File: src/rtl/vga_scale_dis_if.sv
// Video-memory read port between vga_scale_dis (master) and the framebuffer RAM (slave).
// The RAM returns vga_data one pclk after vmem_r_addr.
interface vga_scale_dis_if #(
  parameter int VMEM_ADDR_WIDTH = 20
);
  logic [VMEM_ADDR_WIDTH-1:0] vmem_r_addr;
  logic                       vmem_r_en;
  logic [11:0]                vga_data;

  modport master (output vmem_r_addr, output vmem_r_en, input vga_data);
  modport slave  (input vmem_r_addr, input vmem_r_en, output vga_data);
endinterface

File: src/rtl/vga_scale_dis.sv
// VGA timing generator with SxS integer pixel scaling (S = 1/2/4) and framebuffer prefetch.
// Optional frame interrupt/counter outputs are enabled by defining VGA_FRAME_IRQ_EN.
module vga_scale_dis #(
  parameter int         H_FP            = 56,
  parameter int         H_SYNC          = 120,
  parameter int         H_BP            = 64,
  parameter int         H_ACT           = 800,
  parameter int         V_FP            = 37,
  parameter int         V_SYNC          = 6,
  parameter int         V_BP            = 23,
  parameter int         V_ACT           = 600,
  parameter bit         SYNC_POL        = 1'b1,
  parameter int         SRC_W           = 320,
  parameter int         SRC_H           = 200,
  parameter logic [11:0] BORDER_RGB     = 12'hfff,
  parameter int         X_WIDTH         = 11,
  parameter int         Y_WIDTH         = 11,
  parameter int         VMEM_ADDR_WIDTH = 20
) (
  input  logic             pclk,
  input  logic             reset,
  input  logic [1:0]       scale_sel,
  vga_scale_dis_if.master  vmem,
  output logic             hsync,
  output logic             vsync,
  output logic             de,
  output logic [3:0]       vga_r,
  output logic [3:0]       vga_g,
  output logic [3:0]       vga_b
`ifdef VGA_FRAME_IRQ_EN
  ,
  output logic             frame_irq,
  output logic [15:0]      frame_cnt
`endif
);

  localparam int H_TOT = H_FP + H_SYNC + H_BP + H_ACT;
  localparam int H_AST = H_FP + H_SYNC + H_BP;
  localparam int V_TOT = V_FP + V_SYNC + V_BP + V_ACT;
  localparam int V_AST = V_FP + V_SYNC + V_BP;

  // window extents, already clipped to the active region
  localparam int WIN_W1 = (SRC_W     < H_ACT) ? SRC_W     : H_ACT;
  localparam int WIN_W2 = (SRC_W * 2 < H_ACT) ? SRC_W * 2 : H_ACT;
  localparam int WIN_W4 = (SRC_W * 4 < H_ACT) ? SRC_W * 4 : H_ACT;
  localparam int WIN_H1 = (SRC_H     < V_ACT) ? SRC_H     : V_ACT;
  localparam int WIN_H2 = (SRC_H * 2 < V_ACT) ? SRC_H * 2 : V_ACT;
  localparam int WIN_H4 = (SRC_H * 4 < V_ACT) ? SRC_H * 4 : V_ACT;

  logic [X_WIDTH-1:0]         x_cnt, ax, win_w, src_x;
  logic [Y_WIDTH-1:0]         y_cnt, ay, win_h;
  logic [1:0]                 s_sh, s_max, sub_x, sub_y;
  logic [VMEM_ADDR_WIDTH-1:0] row_base, addr_hold, addr_out;
  logic                       frame_start, line_end, frame_last;
  logic                       hs0, vs0, de0, win0, win_last_col, win1;
  logic [11:0]                rgb;

  always_comb begin
    frame_start  = (x_cnt == '0) && (y_cnt == '0);
    line_end     = (x_cnt == X_WIDTH'(H_TOT - 1));
    frame_last   = line_end && (y_cnt == Y_WIDTH'(V_TOT - 1));
    hs0          = (x_cnt >= X_WIDTH'(H_FP)) && (x_cnt < X_WIDTH'(H_FP + H_SYNC));
    vs0          = (y_cnt >= Y_WIDTH'(V_FP)) && (y_cnt < Y_WIDTH'(V_FP + V_SYNC));
    de0          = (x_cnt >= X_WIDTH'(H_AST)) && (y_cnt >= Y_WIDTH'(V_AST));
    ax           = x_cnt - X_WIDTH'(H_AST);
    ay           = y_cnt - Y_WIDTH'(V_AST);
    case (s_sh)
      2'd0:    begin win_w = X_WIDTH'(WIN_W1); win_h = Y_WIDTH'(WIN_H1); s_max = 2'd0; end
      2'd1:    begin win_w = X_WIDTH'(WIN_W2); win_h = Y_WIDTH'(WIN_H2); s_max = 2'd1; end
      default: begin win_w = X_WIDTH'(WIN_W4); win_h = Y_WIDTH'(WIN_H4); s_max = 2'd3; end
    endcase
    win0         = de0 && (ax < win_w) && (ay < win_h);
    win_last_col = win0 && (ax == win_w - X_WIDTH'(1));
    addr_out     = win0 ? (row_base + VMEM_ADDR_WIDTH'(src_x)) : addr_hold;
  end

  assign vmem.vmem_r_addr = addr_out;
  assign vmem.vmem_r_en   = win0;

  always_ff @(posedge pclk or posedge reset) begin
    if (reset) begin
      x_cnt <= '0;
      y_cnt <= '0;
    end else if (line_end) begin
      x_cnt <= '0;
      y_cnt <= (y_cnt == Y_WIDTH'(V_TOT - 1)) ? '0 : y_cnt + Y_WIDTH'(1);
    end else begin
      x_cnt <= x_cnt + X_WIDTH'(1);
    end
  end

  // scale is frozen for the whole frame; 3 is treated as 4x
  always_ff @(posedge pclk or posedge reset) begin
    if (reset)            s_sh <= 2'd0;
    else if (frame_start) s_sh <= (scale_sel == 2'd0) ? 2'd0 : (scale_sel == 2'd1) ? 2'd1 : 2'd2;
  end

  always_ff @(posedge pclk or posedge reset) begin
    if (reset) begin
      sub_x     <= '0;
      src_x     <= '0;
      sub_y     <= '0;
      row_base  <= '0;
      addr_hold <= '0;
    end else begin
      addr_hold <= addr_out;
      if (frame_start) begin
        sub_x    <= '0;
        src_x    <= '0;
        sub_y    <= '0;
        row_base <= '0;
      end else if (win_last_col) begin
        sub_x <= '0;
        src_x <= '0;
        if (sub_y == s_max) begin
          sub_y    <= '0;
          row_base <= row_base + VMEM_ADDR_WIDTH'(SRC_W);
        end else begin
          sub_y <= sub_y + 2'd1;
        end
      end else if (win0) begin
        if (sub_x == s_max) begin
          sub_x <= '0;
          src_x <= src_x + X_WIDTH'(1);
        end else begin
          sub_x <= sub_x + 2'd1;
        end
      end
    end
  end

  // stage 1 lines up with vga_data returned for the stage-0 address
  always_ff @(posedge pclk or posedge reset) begin
    if (reset) begin
      hsync <= ~SYNC_POL;
      vsync <= ~SYNC_POL;
      de    <= 1'b0;
      win1  <= 1'b0;
    end else begin
      hsync <= hs0 ? SYNC_POL : ~SYNC_POL;
      vsync <= vs0 ? SYNC_POL : ~SYNC_POL;
      de    <= de0;
      win1  <= win0;
    end
  end

  always_comb begin
    rgb = 12'h000;
    if (win1)    rgb = vmem.vga_data;
    else if (de) rgb = BORDER_RGB;
  end

  assign vga_r = rgb[11:8];
  assign vga_g = rgb[7:4];
  assign vga_b = rgb[3:0];

`ifdef VGA_FRAME_IRQ_EN
  always_ff @(posedge pclk or posedge reset) begin
    if (reset) begin
      frame_irq <= 1'b0;
      frame_cnt <= 16'h0000;
    end else begin
      frame_irq <= frame_last;
      if (frame_irq) frame_cnt <= frame_cnt + 16'h0001;
    end
  end
`else
  logic unused_frame_last;
  assign unused_frame_last = frame_last;
`endif

endmodule
File: src/flat_wrapper.sv
// flat-port wrapper written by rule: the top's interface ports become plain ports
module vga_scale_dis_flat 
#(
  parameter int         H_FP            = 56,
  parameter int         H_SYNC          = 120,
  parameter int         H_BP            = 64,
  parameter int         H_ACT           = 800,
  parameter int         V_FP            = 37,
  parameter int         V_SYNC          = 6,
  parameter int         V_BP            = 23,
  parameter int         V_ACT           = 600,
  parameter bit         SYNC_POL        = 1'b1,
  parameter int         SRC_W           = 320,
  parameter int         SRC_H           = 200,
  parameter logic [11:0] BORDER_RGB     = 12'hfff,
  parameter int         X_WIDTH         = 11,
  parameter int         Y_WIDTH         = 11,
  parameter int         VMEM_ADDR_WIDTH = 20
)
  (pclk, reset, scale_sel, hsync, vsync, de, vga_r, vga_g, vga_b, vmem_vmem_r_addr, vmem_vmem_r_en, vmem_vga_data);
  vga_scale_dis_if #(.VMEM_ADDR_WIDTH(VMEM_ADDR_WIDTH)) vmem_i ();
  input  logic pclk;
  input  logic reset;
  input  logic [1:0] scale_sel;
  output logic hsync;
  output logic vsync;
  output logic de;
  output logic [3:0] vga_r;
  output logic [3:0] vga_g;
  output logic [3:0] vga_b;
  output wire logic [$bits(vmem_i.vmem_r_addr)-1:0] vmem_vmem_r_addr;
  output wire logic [$bits(vmem_i.vmem_r_en)-1:0] vmem_vmem_r_en;
  input wire logic [$bits(vmem_i.vga_data)-1:0] vmem_vga_data;
  assign vmem_vmem_r_addr = vmem_i.vmem_r_addr;
  assign vmem_vmem_r_en = vmem_i.vmem_r_en;
  assign vmem_i.vga_data = vmem_vga_data;
  vga_scale_dis #(.H_FP(H_FP), .H_SYNC(H_SYNC), .H_BP(H_BP), .H_ACT(H_ACT), .V_FP(V_FP), .V_SYNC(V_SYNC), .V_BP(V_BP), .V_ACT(V_ACT), .SYNC_POL(SYNC_POL), .SRC_W(SRC_W), .SRC_H(SRC_H), .BORDER_RGB(BORDER_RGB), .X_WIDTH(X_WIDTH), .Y_WIDTH(Y_WIDTH), .VMEM_ADDR_WIDTH(VMEM_ADDR_WIDTH)) u_core (.pclk(pclk), .reset(reset), .scale_sel(scale_sel), .vmem(vmem_i), .hsync(hsync), .vsync(vsync), .de(de), .vga_r(vga_r), .vga_g(vga_g), .vga_b(vga_b));
endmodule
File: config.mk
export PLATFORM = ihp-sg13g2
export DESIGN_NAME = vga_scale_dis_flat
export DESIGN_NICKNAME = d
export VERILOG_FILES = /design/src/rtl/vga_scale_dis_if.sv /design/src/rtl/vga_scale_dis.sv /design/src/flat_wrapper.sv
export SDC_FILE = /design/constraint.sdc
export NUM_CORES = 1
export LEC_CHECK = 0
export ABC_AREA = 1
export BUFFER_PORTS_ARGS = -buffer_cell sg13g2_buf_2
export CAP_MARGIN = 20
export CORE_MARGIN = 20
export CORE_UTILIZATION = 30
export DETAILED_ROUTE_END_ITERATION = 7
export GPL_TIMING_DRIVEN = 1
export PLACE_DENSITY = 0.44
export SYNTH_ARGS = -nofsm -noshare
export SYNTH_HDL_FRONTEND = slang
export SYNTH_SLANG_ARGS = --single-unit
File: constraint.sdc
create_clock -name pclk -period 2.09 [get_ports pclk]
set_clock_uncertainty 0.05 [all_clocks]
set_input_delay 0.3135 -clock pclk [delete_from_list [all_inputs] [get_ports pclk]]
set_output_delay 0.3135 -clock pclk [all_outputs]
set_load 0.01 [all_outputs]
==> impl_metrics.xml, run 1 <==
<?xml version="1.0" encoding="UTF-8"?>
<metrics>
  <group name="outcome">
    <metric name="result_of_the_run" unit="">finished with violations</metric>
    <metric name="violated_checks" unit="">fanout limit</metric>
  </group>
  <group name="die">
    <metric name="rows" unit="">43</metric>
    <metric name="core_area" unit="µm²">26920</metric>
    <metric name="well_tap_count" unit="">0</metric>
    <metric name="design.portCount" unit="">52</metric>
    <metric name="initial_utilization" unit="">0.3069</metric>
    <metric name="die_w" unit="µm">205.9</metric>
    <metric name="die_height" unit="µm">205.9</metric>
    <metric name="die-area" unit="µm²">42410</metric>
  </group>
  <group name="setup_path">
    <metric name="path_cells" unit="">nand2_2, nor2_2, nand2_2, buf_1, nand3_1, nand2_1, nand2_2, nand2_2, a21oi_2, nand2_2, buf_8, buf_16, buf_8, nand2_1, o21ai_1, buf_2</metric>
    <metric name="worstSetupEndpointType" unit="">primary output</metric>
    <metric name="worst-path-max-fanout" unit="">8</metric>
    <metric name="path_class" unit="">flip-flop to primary output</metric>
    <metric name="critical_path_launch_point_type" unit="">flip-flop</metric>
    <metric name="slowest_stage" unit="">sg13g2_dfrbpq_2</metric>
    <metric name="cpPeakStageDelay" unit="ps">210</metric>
    <metric name="regToRegSetupSlack" unit="ps">200</metric>
    <metric name="worst-endpoint-arrival" unit="ps">1720</metric>
    <metric name="required" unit="ps">1730</metric>
    <metric name="critPathMostFrequentCell" unit="">sg13g2_nand2_2</metric>
  </group>
  <group name="timing">
    <metric name="worstMarginPinSlew" unit="ps">320.4</metric>
    <metric name="drv_fanout" unit="">1</metric>
    <metric name="post-route-worst-setup-slack" unit="ps">5.123</metric>
    <metric name="finalMaxSlewViolations" unit="">0</metric>
    <metric name="period_share" unit="">0.9975</metric>
    <metric name="grt_setup_unrepaired" unit="">yes</metric>
    <metric name="timing.hold.ws" unit="ps">131.2</metric>
    <metric name="count_of_final_setup_violators" unit="">0</metric>
    <metric name="max_freq" unit="MHz">479.6</metric>
    <metric name="slew_headroom" unit="">0.8722</metric>
    <metric name="timing_hold_violations_final" unit="">0</metric>
    <metric name="final_critical_delay_including_setup_and_external_delays" unit="ps">2085</metric>
  </group>
  <group name="synthesis">
    <metric name="netlist.top_cell.by_area" unit="">sg13g2_dfrbpq_1</metric>
    <metric name="synth_compound_area_frac" unit="">0.07599</metric>
    <metric name="ys_seq_elements" unit="">77</metric>
    <metric name="post_synth_inst_count" unit="">602</metric>
    <metric name="synth_cell_types" unit="">28</metric>
    <metric name="yosys-top-cells-area" unit="">sg13g2_dfrbpq_1 (46%), sg13g2_nand2_1 (13%), sg13g2_nor2_1 (5.2%), sg13g2_xnor2_1 (4.9%), sg13g2_nand3_1 (4.7%)</metric>
    <metric name="dominantRegCellSynth" unit="">sg13g2_dfrbpq_1</metric>
    <metric name="synth.avg_cell_area" unit="µm²">13.72</metric>
    <metric name="yosysSeqAreaShare" unit="">0.4566</metric>
    <metric name="yosys.area_share.simple" unit="">0.3176</metric>
    <metric name="share_of_yosys_cell_area_claimed_by_the_top_area_cell_type" unit="">0.4566</metric>
    <metric name="post_synth_mux_area_share" unit="">0.01098</metric>
    <metric name="postSynthNetCount" unit="">618</metric>
    <metric name="combinational_family_with_the_most_area_after_synthesis" unit="">simple AND/OR/NAND/NOR gates</metric>
    <metric name="ys_warn_count" unit="">1</metric>
    <metric name="mapped_area" unit="µm²">8261</metric>
    <metric name="post_synth_xor_area_fraction" unit="">0.06501</metric>
  </group>
  <group name="drt">
    <metric name="detail-route-antenna-nets" unit="">0</metric>
    <metric name="firstDrtPassIters" unit="">4</metric>
    <metric name="route.vias.total" unit="">4204</metric>
    <metric name="drt_iter0_markers" unit="">229</metric>
    <metric name="vias_per_inst" unit="">5.590</metric>
    <metric name="drc_errors" unit="">0</metric>
    <metric name="route.final.wire_length" unit="mm">16.51</metric>
    <metric name="post_drt_wl_per_cell" unit="µm">21.95</metric>
  </group>
  <group name="final_layout">
    <metric name="finish.net_count" unit="">767</metric>
    <metric name="mostFrequentLayoutCells" unit="">sg13g2_nand2_1 (136), sg13g2_buf_1 (84), sg13g2_dfrbpq_1 (68)</metric>
    <metric name="filler_instances" unit="">1764</metric>
    <metric name="layout.cells.most_common" unit="">sg13g2_nand2_1</metric>
    <metric name="antenna_cells_inserted" unit="">0</metric>
    <metric name="final_layout_size_suffix_gt1_frac" unit="">0.1835</metric>
    <metric name="final_util" unit="">0.3844</metric>
    <metric name="area_added_between_synthesis_and_finish" unit="%">25.26</metric>
  </group>
  <group name="clocking">
    <metric name="h-tree-depth" unit="">4</metric>
    <metric name="cts.sink_count" unit="">77</metric>
    <metric name="cts_hold_buffers" unit="">0</metric>
    <metric name="numCtsBuffers" unit="">17</metric>
    <metric name="insertion_delay" unit="ps">300</metric>
    <metric name="clk_transition_reported_paths" unit="ps">30</metric>
    <metric name="tritoncts" unit="">done</metric>
    <metric name="cts.path.max_buffers" unit="">2</metric>
    <metric name="clk_root_buffer_cell" unit="">sg13g2_buf_8</metric>
  </group>
  <group name="grt">
    <metric name="overflow" unit="">0</metric>
    <metric name="grtUsageTotal" unit="">0.05447</metric>
    <metric name="first_global_vias" unit="">4275</metric>
    <metric name="antenna_found_initial" unit="">0</metric>
    <metric name="grt_pass1_wl" unit="mm">26.49</metric>
    <metric name="grt_start_max_net_pins" unit="">17</metric>
  </group>
  <group name="placed_design">
    <metric name="port-buffer-count" unit="">51</metric>
    <metric name="hpwlAfterDp" unit="mm">12.45</metric>
    <metric name="place.gp.congestion" unit="">0.5188</metric>
    <metric name="detailedPlace.worstSlack" unit="ps">141.4</metric>
  </group>
  <group name="pwr">
    <metric name="power-per-cell-area" unit="nW/µm²">357.5</metric>
    <metric name="worst_voltage_drop_across_the_vdd_grid" unit="mV">7.271</metric>
    <metric name="leakage" unit="nW">1085</metric>
  </group>
  <group name="min_path">
    <metric name="worst_hold_path_type" unit="">input pin to flip-flop</metric>
  </group>
  <group name="flow_run">
    <metric name="cap_viol_max_count" unit="">0</metric>
  </group>
</metrics>
per-stage QoR:
step	total power, mW	setup TNS (ps)	instances	instance area (µm²)
floorplan	2.043	0	602	8261
global placement	2.066	0	677	8858
detailed placement	2.067	0	677	8858
CTS	3.733	-26.78	731	9974
global route	3.801	-2808	752	10350
finish	3.699	0	752	10350
sequential cells by signal (all words and copies together), names as in the netlist, 2 cells and up:
signal,count
u_core.sub_x,2
u_core.addr_hold,20
u_core.s_sh,2
u_core.x_cnt,11
u_core.row_base,14
u_core.src_x,11
u_core.sub_y,2
u_core.y_cnt,11
report_power, final:
group	internal [mW]	switching (mW)
Clock	1.15	0.499
Sequential	1.99	0.00190
Combinational	0.0199	0.0396
critical path, delay by kind of cell (launching register included):
kind	cells	cell delay [ps]
AO/OA/AOI/OAI	2	140
buffers and inverters	5	450
flip-flops	1	210
AND/OR/NAND/NOR	9	610
Yosys cell counts, types with 2 or more instances:
library cell     number
sg13g2_o21ai_1       35
sg13g2_nand2_2        6
sg13g2_a21oi_1       27
sg13g2_xor2_1         9
sg13g2_nor3_1        19
sg13g2_buf_1         11
sg13g2_a21o_1         2
sg13g2_nor4_1         8
sg13g2_nor2_2         6
sg13g2_buf_4          4
sg13g2_nor2_1        59
sg13g2_xnor2_1       28
sg13g2_nand2_1      150
sg13g2_nand4_1       13
sg13g2_inv_1         66
sg13g2_buf_2          9
sg13g2_dfrbpq_1      77
sg13g2_nand2b_1       4
sg13g2_nand3_1       43
sg13g2_nor2b_1       14
sg13g2_mux2_1         5
metal layers:
metal   wire length [µm]  up-vias  GRT usage
Metal1                 -     2292          -
Metal2              8453     1858     0.1320
Metal3              7626       54    0.09009
Metal4               425        0  0.0004241
Metal5                 0        -          0
path summary, 6_finish.rpt:
path / cells after the start / startpoint / to
worst max-delay path: 16 / u_core.x_cnt[4] / vmem_vmem_r_addr[12]
worst min-delay path: 3 / scale_sel[0] / u_core.s_sh[0]
worst max register to register: 18 / u_core.x_cnt[4] / u_core.row_base[7]
worst min register to register: 1 / u_core.x_cnt[0] / u_core.x_cnt[0]
max in group asynchronous: 4 / reset / u_core.addr_hold[11]
min in group asynchronous: 2 / reset / u_core.y_cnt[5]
cells by family after synthesis:
kind of cell	after synthesis
buffers and inverters	92
AO/OA/AOI/OAI	67
AND/OR/NAND/NOR	324
flip-flops	77
XOR/XNOR	37
multiplexers	5
area by class of cell:
type                       instances  area, µm²  area share
clock inverter                     3      16.33    0.001578
clock buffer                      17      749.3     0.07242
timing repair buffer             155       1437      0.1389
sequential                        77       3788      0.3661
inverter                          67      382.8     0.03700
multi-input combinational        433       3974      0.3840
what timing repair did:
| action | CTS | global route |
|---|---|---|
| pin swaps | 10 | 20 |
| setup buffers | 34 | 29 |
| gates cloned | 0 | 0 |
| resized for setup | 27 | 35 |
| setup endpoints to repair | 21 | 49 |
Power figures use the tool's default switching activity.
==> inputs of run 2 (changes only) <==
- CORE_ASPECT_RATIO: unset -> 0.5
- MAX_ROUTING_LAYER: unset -> Metal4
==> impl_metrics.xml, run 2 (synthesis results as in run 1) <==
<?xml version="1.0" encoding="UTF-8"?>
<metrics>
  <group name="setup_path">
    <metric name="required" unit="ps">1730</metric>
    <metric name="path_class" unit="">flip-flop to primary output</metric>
    <metric name="worstReg2RegEnd" unit="">u_core.addr_hold[9]</metric>
    <metric name="worstSetupEndpointType" unit="">primary output</metric>
    <metric name="worstReg2RegStart" unit="">u_core.y_cnt[1]</metric>
    <metric name="worst-path-max-fanout" unit="">8</metric>
    <metric name="critical_path_launch_point_type" unit="">flip-flop</metric>
    <metric name="number_of_cells_on_the_worst_reg_to_reg_path" unit="">22</metric>
    <metric name="worst-endpoint-arrival" unit="ps">1660</metric>
    <metric name="regToRegSetupSlack" unit="ps">120</metric>
  </group>
  <group name="final_layout">
    <metric name="area_added_between_synthesis_and_finish" unit="%">22.89</metric>
    <metric name="reg_top3" unit="">u_core.addr_hold (20), u_core.row_base (14)</metric>
    <metric name="final_layout_size_suffix_gt1_frac" unit="">0.1924</metric>
    <metric name="finish.net_count" unit="">753</metric>
    <metric name="mostFrequentLayoutCells" unit="">sg13g2_nand2_1 (136), sg13g2_buf_1 (77), sg13g2_inv_1 (66)</metric>
    <metric name="multi_input_area" unit="µm²">4004</metric>
    <metric name="antenna_cells_inserted" unit="">0</metric>
    <metric name="filler_instances" unit="">1751</metric>
    <metric name="layout.cells.most_common" unit="">sg13g2_nand2_1</metric>
    <metric name="flip_flop_count_of_the_largest_register_all_copies_and_words_added" unit="">20</metric>
    <metric name="largest_register" unit="">u_core.addr_hold</metric>
    <metric name="seqCellArea" unit="µm²">3798</metric>
    <metric name="design_area" unit="µm²">10150</metric>
  </group>
  <group name="clocking">
    <metric name="cts.sink_count" unit="">77</metric>
    <metric name="cts_hold_buffers" unit="">0</metric>
    <metric name="insertion_delay" unit="ps">300</metric>
    <metric name="clk_transition_reported_paths" unit="ps">30</metric>
    <metric name="h-tree-depth" unit="">4</metric>
    <metric name="cts.path.max_buffers" unit="">2</metric>
    <metric name="numCtsBuffers" unit="">17</metric>
    <metric name="tritoncts" unit="">done</metric>
    <metric name="clk_root_buffer_cell" unit="">sg13g2_buf_8</metric>
  </group>
  <group name="pwr">
    <metric name="worst_voltage_drop_across_the_vdd_grid" unit="mV">12.85</metric>
    <metric name="switchingPower" unit="µW">562.5</metric>
    <metric name="intPower" unit="mW">3.157</metric>
    <metric name="leakage" unit="nW">1068</metric>
    <metric name="power-per-cell-area" unit="nW/µm²">366.5</metric>
    <metric name="power.share.sequential" unit="">0.535</metric>
    <metric name="switching_fraction" unit="">0.1512</metric>
    <metric name="power.share.clock" unit="">0.449</metric>
    <metric name="combinationalPowerShare" unit="">0.016</metric>
  </group>
  <group name="die">
    <metric name="die_height" unit="µm">157.3</metric>
    <metric name="die-area" unit="µm²">43220</metric>
    <metric name="rows" unit="">30</metric>
    <metric name="well_tap_count" unit="">0</metric>
    <metric name="initial_utilization" unit="">0.3110</metric>
    <metric name="design.portCount" unit="">52</metric>
    <metric name="core_area" unit="µm²">26560</metric>
    <metric name="die_w" unit="µm">274.7</metric>
  </group>
  <group name="timing">
    <metric name="finalMaxSlewViolations" unit="">0</metric>
    <metric name="period_share" unit="">0.9681</metric>
    <metric name="slew_headroom" unit="">0.8965</metric>
    <metric name="final_critical_delay_including_setup_and_external_delays" unit="ps">2023</metric>
    <metric name="timing_hold_violations_final" unit="">0</metric>
    <metric name="worstMarginPinSlew" unit="ps">259.6</metric>
    <metric name="grt_setup_unrepaired" unit="">yes</metric>
    <metric name="count_of_final_setup_violators" unit="">0</metric>
    <metric name="drv_fanout" unit="">1</metric>
    <metric name="totalNegativeSetupSlack" unit="ps">0</metric>
    <metric name="max_freq" unit="MHz">494.2</metric>
    <metric name="timing.hold.ws" unit="ps">137.5</metric>
  </group>
  <group name="drt">
    <metric name="vias_per_inst" unit="">5.596</metric>
    <metric name="detail-route-antenna-nets" unit="">0</metric>
    <metric name="drt_iter0_markers" unit="">155</metric>
    <metric name="drc_errors" unit="">0</metric>
    <metric name="route.final.wire_length" unit="mm">16.46</metric>
    <metric name="route.vias.total" unit="">4130</metric>
    <metric name="post_drt_wl_per_cell" unit="µm">22.31</metric>
    <metric name="firstDrtPassIters" unit="">4</metric>
  </group>
  <group name="grt">
    <metric name="first_global_vias" unit="">4336</metric>
    <metric name="antenna_found_initial" unit="">0</metric>
    <metric name="overflow" unit="">0</metric>
    <metric name="grt_start_max_net_pins" unit="">17</metric>
    <metric name="grtUsageTotal" unit="">0.07226</metric>
    <metric name="grt_pass1_wl" unit="mm">26.34</metric>
  </group>
  <group name="placed_design">
    <metric name="port-buffer-count" unit="">51</metric>
    <metric name="placedInstanceArea" unit="µm²">8807</metric>
    <metric name="hpwlAfterDp" unit="mm">12.47</metric>
    <metric name="place.gp.congestion" unit="">0.5875</metric>
  </group>
  <group name="min_path">
    <metric name="worst_hold_path_type" unit="">input pin to flip-flop</metric>
    <metric name="min-delay-start" unit="">scale_sel[0]</metric>
    <metric name="hold_path_end" unit="">u_core.s_sh[0]</metric>
    <metric name="worstHoldPathCells" unit="">3</metric>
  </group>
  <group name="outcome">
    <metric name="violated_checks" unit="">fanout limit</metric>
    <metric name="result_of_the_run" unit="">finished with violations</metric>
  </group>
  <group name="flow_run">
    <metric name="cap_viol_max_count" unit="">0</metric>
  </group>
</metrics>
==> run 2: cell count changes in the layout (fill, tap and decap cells not counted), sizes merged <==
cell and delta:
buf -14
==> run 2: timing repair <==
action,CTS,global route
gates resized for setup,30,33
pin swaps,9,24
setup buffers,22,25
endpoints found under the setup margin,21,21
==> run 2: area by class of cell <==
cell class | instances | area share
inverters | 67 | 0.03700
clock buffers | 17 | 0.07382
clock inverters | 3 | 0.001609
multi-input cells | 433 | 0.3945
flip-flops and latches | 77 | 0.3741
repair buffers | 141 | 0.1190
==> run 2: per-stage QoR <==
stage / util / cells / setup slack [ps] / total power, mW
global placement: 0.3316 / 672 / 155.5 / 2.066
floorplan: - / 602 / 180.8 / 2.043
finish: 0.3822 / 738 / 66.66 / 3.721
detailed placement: 0.3316 / 672 / 124.3 / 2.065
CTS: 0.3710 / 714 / 8.836 / 3.757
global route: 0.3822 / 738 / -76.52 / 3.818
==> run 2: worst max path at each step <==
| stage | start | endpoint | slack [ps] | cells past startpoint |
|---|---|---|---|---|
| floorplan | reset | u_core.addr_hold[0] | 180 | 1 |
| global placement | u_core.x_cnt[4] | vmem_vmem_r_addr[0] | 160 | 13 |
| detailed placement | u_core.x_cnt[4] | vmem_vmem_r_addr[6] | 120 | 13 |
| CTS | u_core.y_cnt[4] | vmem_vmem_r_addr[12] | 9 | 14 |
| global route | u_core.y_cnt[4] | vmem_vmem_r_addr[16] | -80 | 15 |
| finish | u_core.y_cnt[1] | vmem_vmem_r_addr[16] | 70 | 15 |
==> run 2: routing by layer <==
metal   track usage  vias to the layer above  wire length (µm)
Metal5            -                        -                 0
Metal4            0                        0                64
Metal3      0.08781                       17              7594
Metal2       0.1237                     1851              8804
Metal1            -                     2262                 -
==> run 2: worst max-delay path, stage by stage, from the launching register on <==
cell,delay (ps)
sg13g2_dfrbpq_2,200
sg13g2_nor2_2,70
sg13g2_nand3_1,130
sg13g2_nand2_2,60
sg13g2_nand2_2,60
sg13g2_nor2_2,70
sg13g2_nor2_2,40
sg13g2_nor2_2,80
sg13g2_nand2_2,70
sg13g2_nor2_2,60
sg13g2_nand2_2,70
sg13g2_buf_8,100
sg13g2_buf_1,80
sg13g2_nor3_2,90
sg13g2_a21o_1,100
sg13g2_buf_2,80
==> run 2: power groups by stage <==
stage | Sequential [mW] | Clock [mW] | Combinational, mW
after floorplan | 2.01 | 0 | 0.0334
after global placement | 2.01 | 0 | 0.0586
after detailed placement | 2.01 | 0 | 0.0583
after CTS | 1.99 | 1.71 | 0.0587
after global routing | 1.99 | 1.76 | 0.0657
final | 1.99 | 1.67 | 0.0577
==> inputs of run 3 (changes only) <==
- PLACE_DENSITY: 0.44 -> 0.49
==> impl_metrics.xml, run 3 (synthesis results as in run 1) <==
<?xml version="1.0" encoding="UTF-8"?>
<metrics>
  <group name="timing">
    <metric name="drv_fanout" unit="">1</metric>
    <metric name="period_share" unit="">0.9783</metric>
    <metric name="timing.hold.ws" unit="ps">143.1</metric>
    <metric name="post-route-worst-setup-slack" unit="ps">45.28</metric>
    <metric name="slew_headroom" unit="">0.8849</metric>
    <metric name="count_of_final_setup_violators" unit="">0</metric>
    <metric name="max_freq" unit="MHz">489.1</metric>
    <metric name="worstMarginPinSlew" unit="ps">288.7</metric>
    <metric name="finalMaxSlewViolations" unit="">0</metric>
    <metric name="final_critical_delay_including_setup_and_external_delays" unit="ps">2045</metric>
    <metric name="grt_setup_unrepaired" unit="">yes</metric>
    <metric name="timing_hold_violations_final" unit="">0</metric>
  </group>
  <group name="placed_design">
    <metric name="hpwlAfterDp" unit="mm">12.23</metric>
    <metric name="place.gp.congestion" unit="">0.5712</metric>
    <metric name="port-buffer-count" unit="">51</metric>
    <metric name="placedInstanceArea" unit="µm²">8822</metric>
    <metric name="detailedPlace.worstSlack" unit="ps">128.0</metric>
  </group>
  <group name="setup_path">
    <metric name="critPathMostFrequentCell" unit="">sg13g2_nor2_2</metric>
    <metric name="number_of_cells_on_the_worst_reg_to_reg_path" unit="">18</metric>
    <metric name="slowest_stage" unit="">sg13g2_dfrbpq_2</metric>
    <metric name="required" unit="ps">1730</metric>
    <metric name="regToRegSetupSlack" unit="ps">210</metric>
    <metric name="worst-path-max-fanout" unit="">8</metric>
    <metric name="worst-endpoint-arrival" unit="ps">1680</metric>
    <metric name="path_cells" unit="">nor2_2, nand3_1, nand2_2, nand2_2, nor2_2, nor2_2, nor2_2, nand2_2, nor2_2, nand2_2, buf_8, buf_16, o21ai_1, buf_2</metric>
    <metric name="cpPeakStageDelay" unit="ps">210</metric>
    <metric name="worstReg2RegEnd" unit="">u_core.row_base[18]</metric>
    <metric name="critical_path_launch_point_type" unit="">flip-flop</metric>
    <metric name="worstSetupEndpointType" unit="">primary output</metric>
    <metric name="worstReg2RegStart" unit="">u_core.y_cnt[5]</metric>
    <metric name="path_class" unit="">flip-flop to primary output</metric>
  </group>
  <group name="grt">
    <metric name="gr-usage-metal2" unit="">0.1213</metric>
    <metric name="first_global_vias" unit="">4285</metric>
    <metric name="grt_pass1_wl" unit="mm">25.39</metric>
    <metric name="gr-usage-metal4" unit="">0</metric>
    <metric name="grt_start_max_net_pins" unit="">17</metric>
    <metric name="grtUsageTotal" unit="">0.06874</metric>
    <metric name="antenna_found_initial" unit="">0</metric>
    <metric name="grt.busiest_layer" unit="">Metal2</metric>
    <metric name="gr-usage-metal3" unit="">0.08081</metric>
    <metric name="overflow" unit="">0</metric>
  </group>
  <group name="pwr">
    <metric name="power.share.sequential" unit="">0.539</metric>
    <metric name="intPower" unit="mW">3.157</metric>
    <metric name="power-per-cell-area" unit="nW/µm²">361.2</metric>
    <metric name="leakage" unit="nW">1070</metric>
    <metric name="switching_fraction" unit="">0.1452</metric>
    <metric name="combinationalPowerShare" unit="">0.016</metric>
    <metric name="power.share.clock" unit="">0.445</metric>
    <metric name="worst_voltage_drop_across_the_vdd_grid" unit="mV">10.78</metric>
    <metric name="switchingPower" unit="µW">536.6</metric>
  </group>
  <group name="final_layout">
    <metric name="reg_top3" unit="">u_core.addr_hold (20), u_core.row_base (14)</metric>
    <metric name="flip_flop_count_of_the_largest_register_all_copies_and_words_added" unit="">20</metric>
    <metric name="multi_input_area" unit="µm²">4032</metric>
    <metric name="largest_register" unit="">u_core.addr_hold</metric>
    <metric name="filler_instances" unit="">1729</metric>
    <metric name="seqCellArea" unit="µm²">3794</metric>
    <metric name="layout.cells.most_common" unit="">sg13g2_nand2_1</metric>
    <metric name="design_area" unit="µm²">10230</metric>
    <metric name="finish.net_count" unit="">749</metric>
    <metric name="final_layout_size_suffix_gt1_frac" unit="">0.2030</metric>
    <metric name="antenna_cells_inserted" unit="">0</metric>
    <metric name="area_added_between_synthesis_and_finish" unit="%">23.81</metric>
    <metric name="mostFrequentLayoutCells" unit="">sg13g2_nand2_1 (132), sg13g2_buf_1 (71), sg13g2_inv_1 (65), sg13g2_dfrbpq_1 (65), sg13g2_buf_2 (59)</metric>
  </group>
  <group name="clocking">
    <metric name="clk_transition_reported_paths" unit="ps">30</metric>
    <metric name="clk_root_buffer_cell" unit="">sg13g2_buf_8</metric>
    <metric name="numCtsBuffers" unit="">17</metric>
    <metric name="tritoncts" unit="">done</metric>
    <metric name="h-tree-depth" unit="">4</metric>
    <metric name="cts.sink_count" unit="">77</metric>
    <metric name="insertion_delay" unit="ps">290</metric>
    <metric name="cts.path.max_buffers" unit="">2</metric>
  </group>
  <group name="die">
    <metric name="die-area" unit="µm²">43220</metric>
    <metric name="initial_utilization" unit="">0.3110</metric>
    <metric name="design.portCount" unit="">52</metric>
    <metric name="rows" unit="">30</metric>
    <metric name="die_height" unit="µm">157.3</metric>
    <metric name="die_w" unit="µm">274.7</metric>
    <metric name="core_area" unit="µm²">26560</metric>
    <metric name="well_tap_count" unit="">0</metric>
  </group>
  <group name="min_path">
    <metric name="worstHoldPathCells" unit="">3</metric>
    <metric name="hold_path_end" unit="">u_core.s_sh[0]</metric>
    <metric name="min-delay-start" unit="">scale_sel[0]</metric>
    <metric name="worst_hold_path_type" unit="">input pin to flip-flop</metric>
  </group>
  <group name="drt">
    <metric name="vias_per_inst" unit="">5.677</metric>
    <metric name="firstDrtPassIters" unit="">4</metric>
    <metric name="detail-route-antenna-nets" unit="">0</metric>
    <metric name="drt_iter0_markers" unit="">173</metric>
    <metric name="route.vias.total" unit="">4167</metric>
    <metric name="post_drt_wl_per_cell" unit="µm">21.82</metric>
    <metric name="drc_errors" unit="">0</metric>
    <metric name="route.final.wire_length" unit="mm">16.02</metric>
  </group>
  <group name="flow_run">
    <metric name="cap_viol_max_count" unit="">0</metric>
  </group>
  <group name="outcome">
    <metric name="violated_checks" unit="">fanout limit</metric>
    <metric name="result_of_the_run" unit="">finished with violations</metric>
  </group>
</metrics>
[run 3: cell count changes in the layout (fill, tap and decap cells not counted), moves of 2 or more]
cell	previous run	this run
sg13g2_nand2_2	20	24
sg13g2_dfrbpq_1	63	65
sg13g2_nand2_1	136	132
sg13g2_dfrbpq_2	14	12
sg13g2_buf_1	77	71
sg13g2_buf_16	16	18
sg13g2_buf_4	2	0
[run 3: layer usage]
metal	vias up	wire length, µm	part of all wire
Metal5	-	0	0
Metal4	0	130	0.0081
Metal3	30	6931	0.43
Metal2	1880	8954	0.56
Metal1	2257	-	-
[run 3: stage by stage]
step / total power, mW / utilization / instances / setup TNS [ps]
finish: 3.694 / 0.3850 / 734 / 0
global placement: 2.065 / 0.3321 / 672 / 0
detailed placement: 2.065 / 0.3321 / 672 / 0
CTS: 3.728 / 0.3693 / 705 / 0
floorplan: 2.043 / - / 602 / 0
global route: 3.789 / 0.3850 / 734 / -722.8
[run 3: worst max path at each step]
stage	from	to	slack (ps)	depth (start not counted)
floorplan	reset	u_core.addr_hold[0]	180	1
global placement	u_core.x_cnt[4]	vmem_vmem_r_addr[18]	190	13
detailed placement	u_core.x_cnt[4]	vmem_vmem_r_addr[18]	130	13
CTS	u_core.y_cnt[1]	vmem_vmem_r_addr[0]	1	14
global route	u_core.y_cnt[5]	vmem_vmem_r_addr[4]	-60	14
finish	u_core.y_cnt[5]	vmem_vmem_r_addr[11]	50	14
[run 3: critical path: cells and delay by family (launching register included)]
family	cells	cell delay, ps
flops	1	210
simple gates	10	760
buf+inv	3	310
compound gates	1	110
[run 3: power by group through the flow]
stage	Sequential, mW	Clock, mW	Combinational (mW)
3_5_place_dp	2.01	0	0.0590
4_1_cts	1.99	1.68	0.0593
5_1_grt	1.99	1.73	0.0672
6_report	1.99	1.64	0.0595
2_1_floorplan	2.01	0	0.0334
3_3_place_gp	2.01	0	0.0586
[run 3: area by class of cell]
type	instances	area share
clock buffers	17	0.07327
clock inverters	3	0.001597
inverters	67	0.03690
multi-input cells	433	0.3942
flip-flops and latches	77	0.3709
repair buffers	137	0.1231
[run 3: repair_timing]
| item | 4_1_cts | 5_1_grt |
|---|---|---|
| setup buffers | 13 | 30 |
| pin swaps | 11 | 29 |
| hold buffers | 0 | 0 |
| setup endpoints to repair | 20 | 20 |
| resized for setup | 22 | 45 |
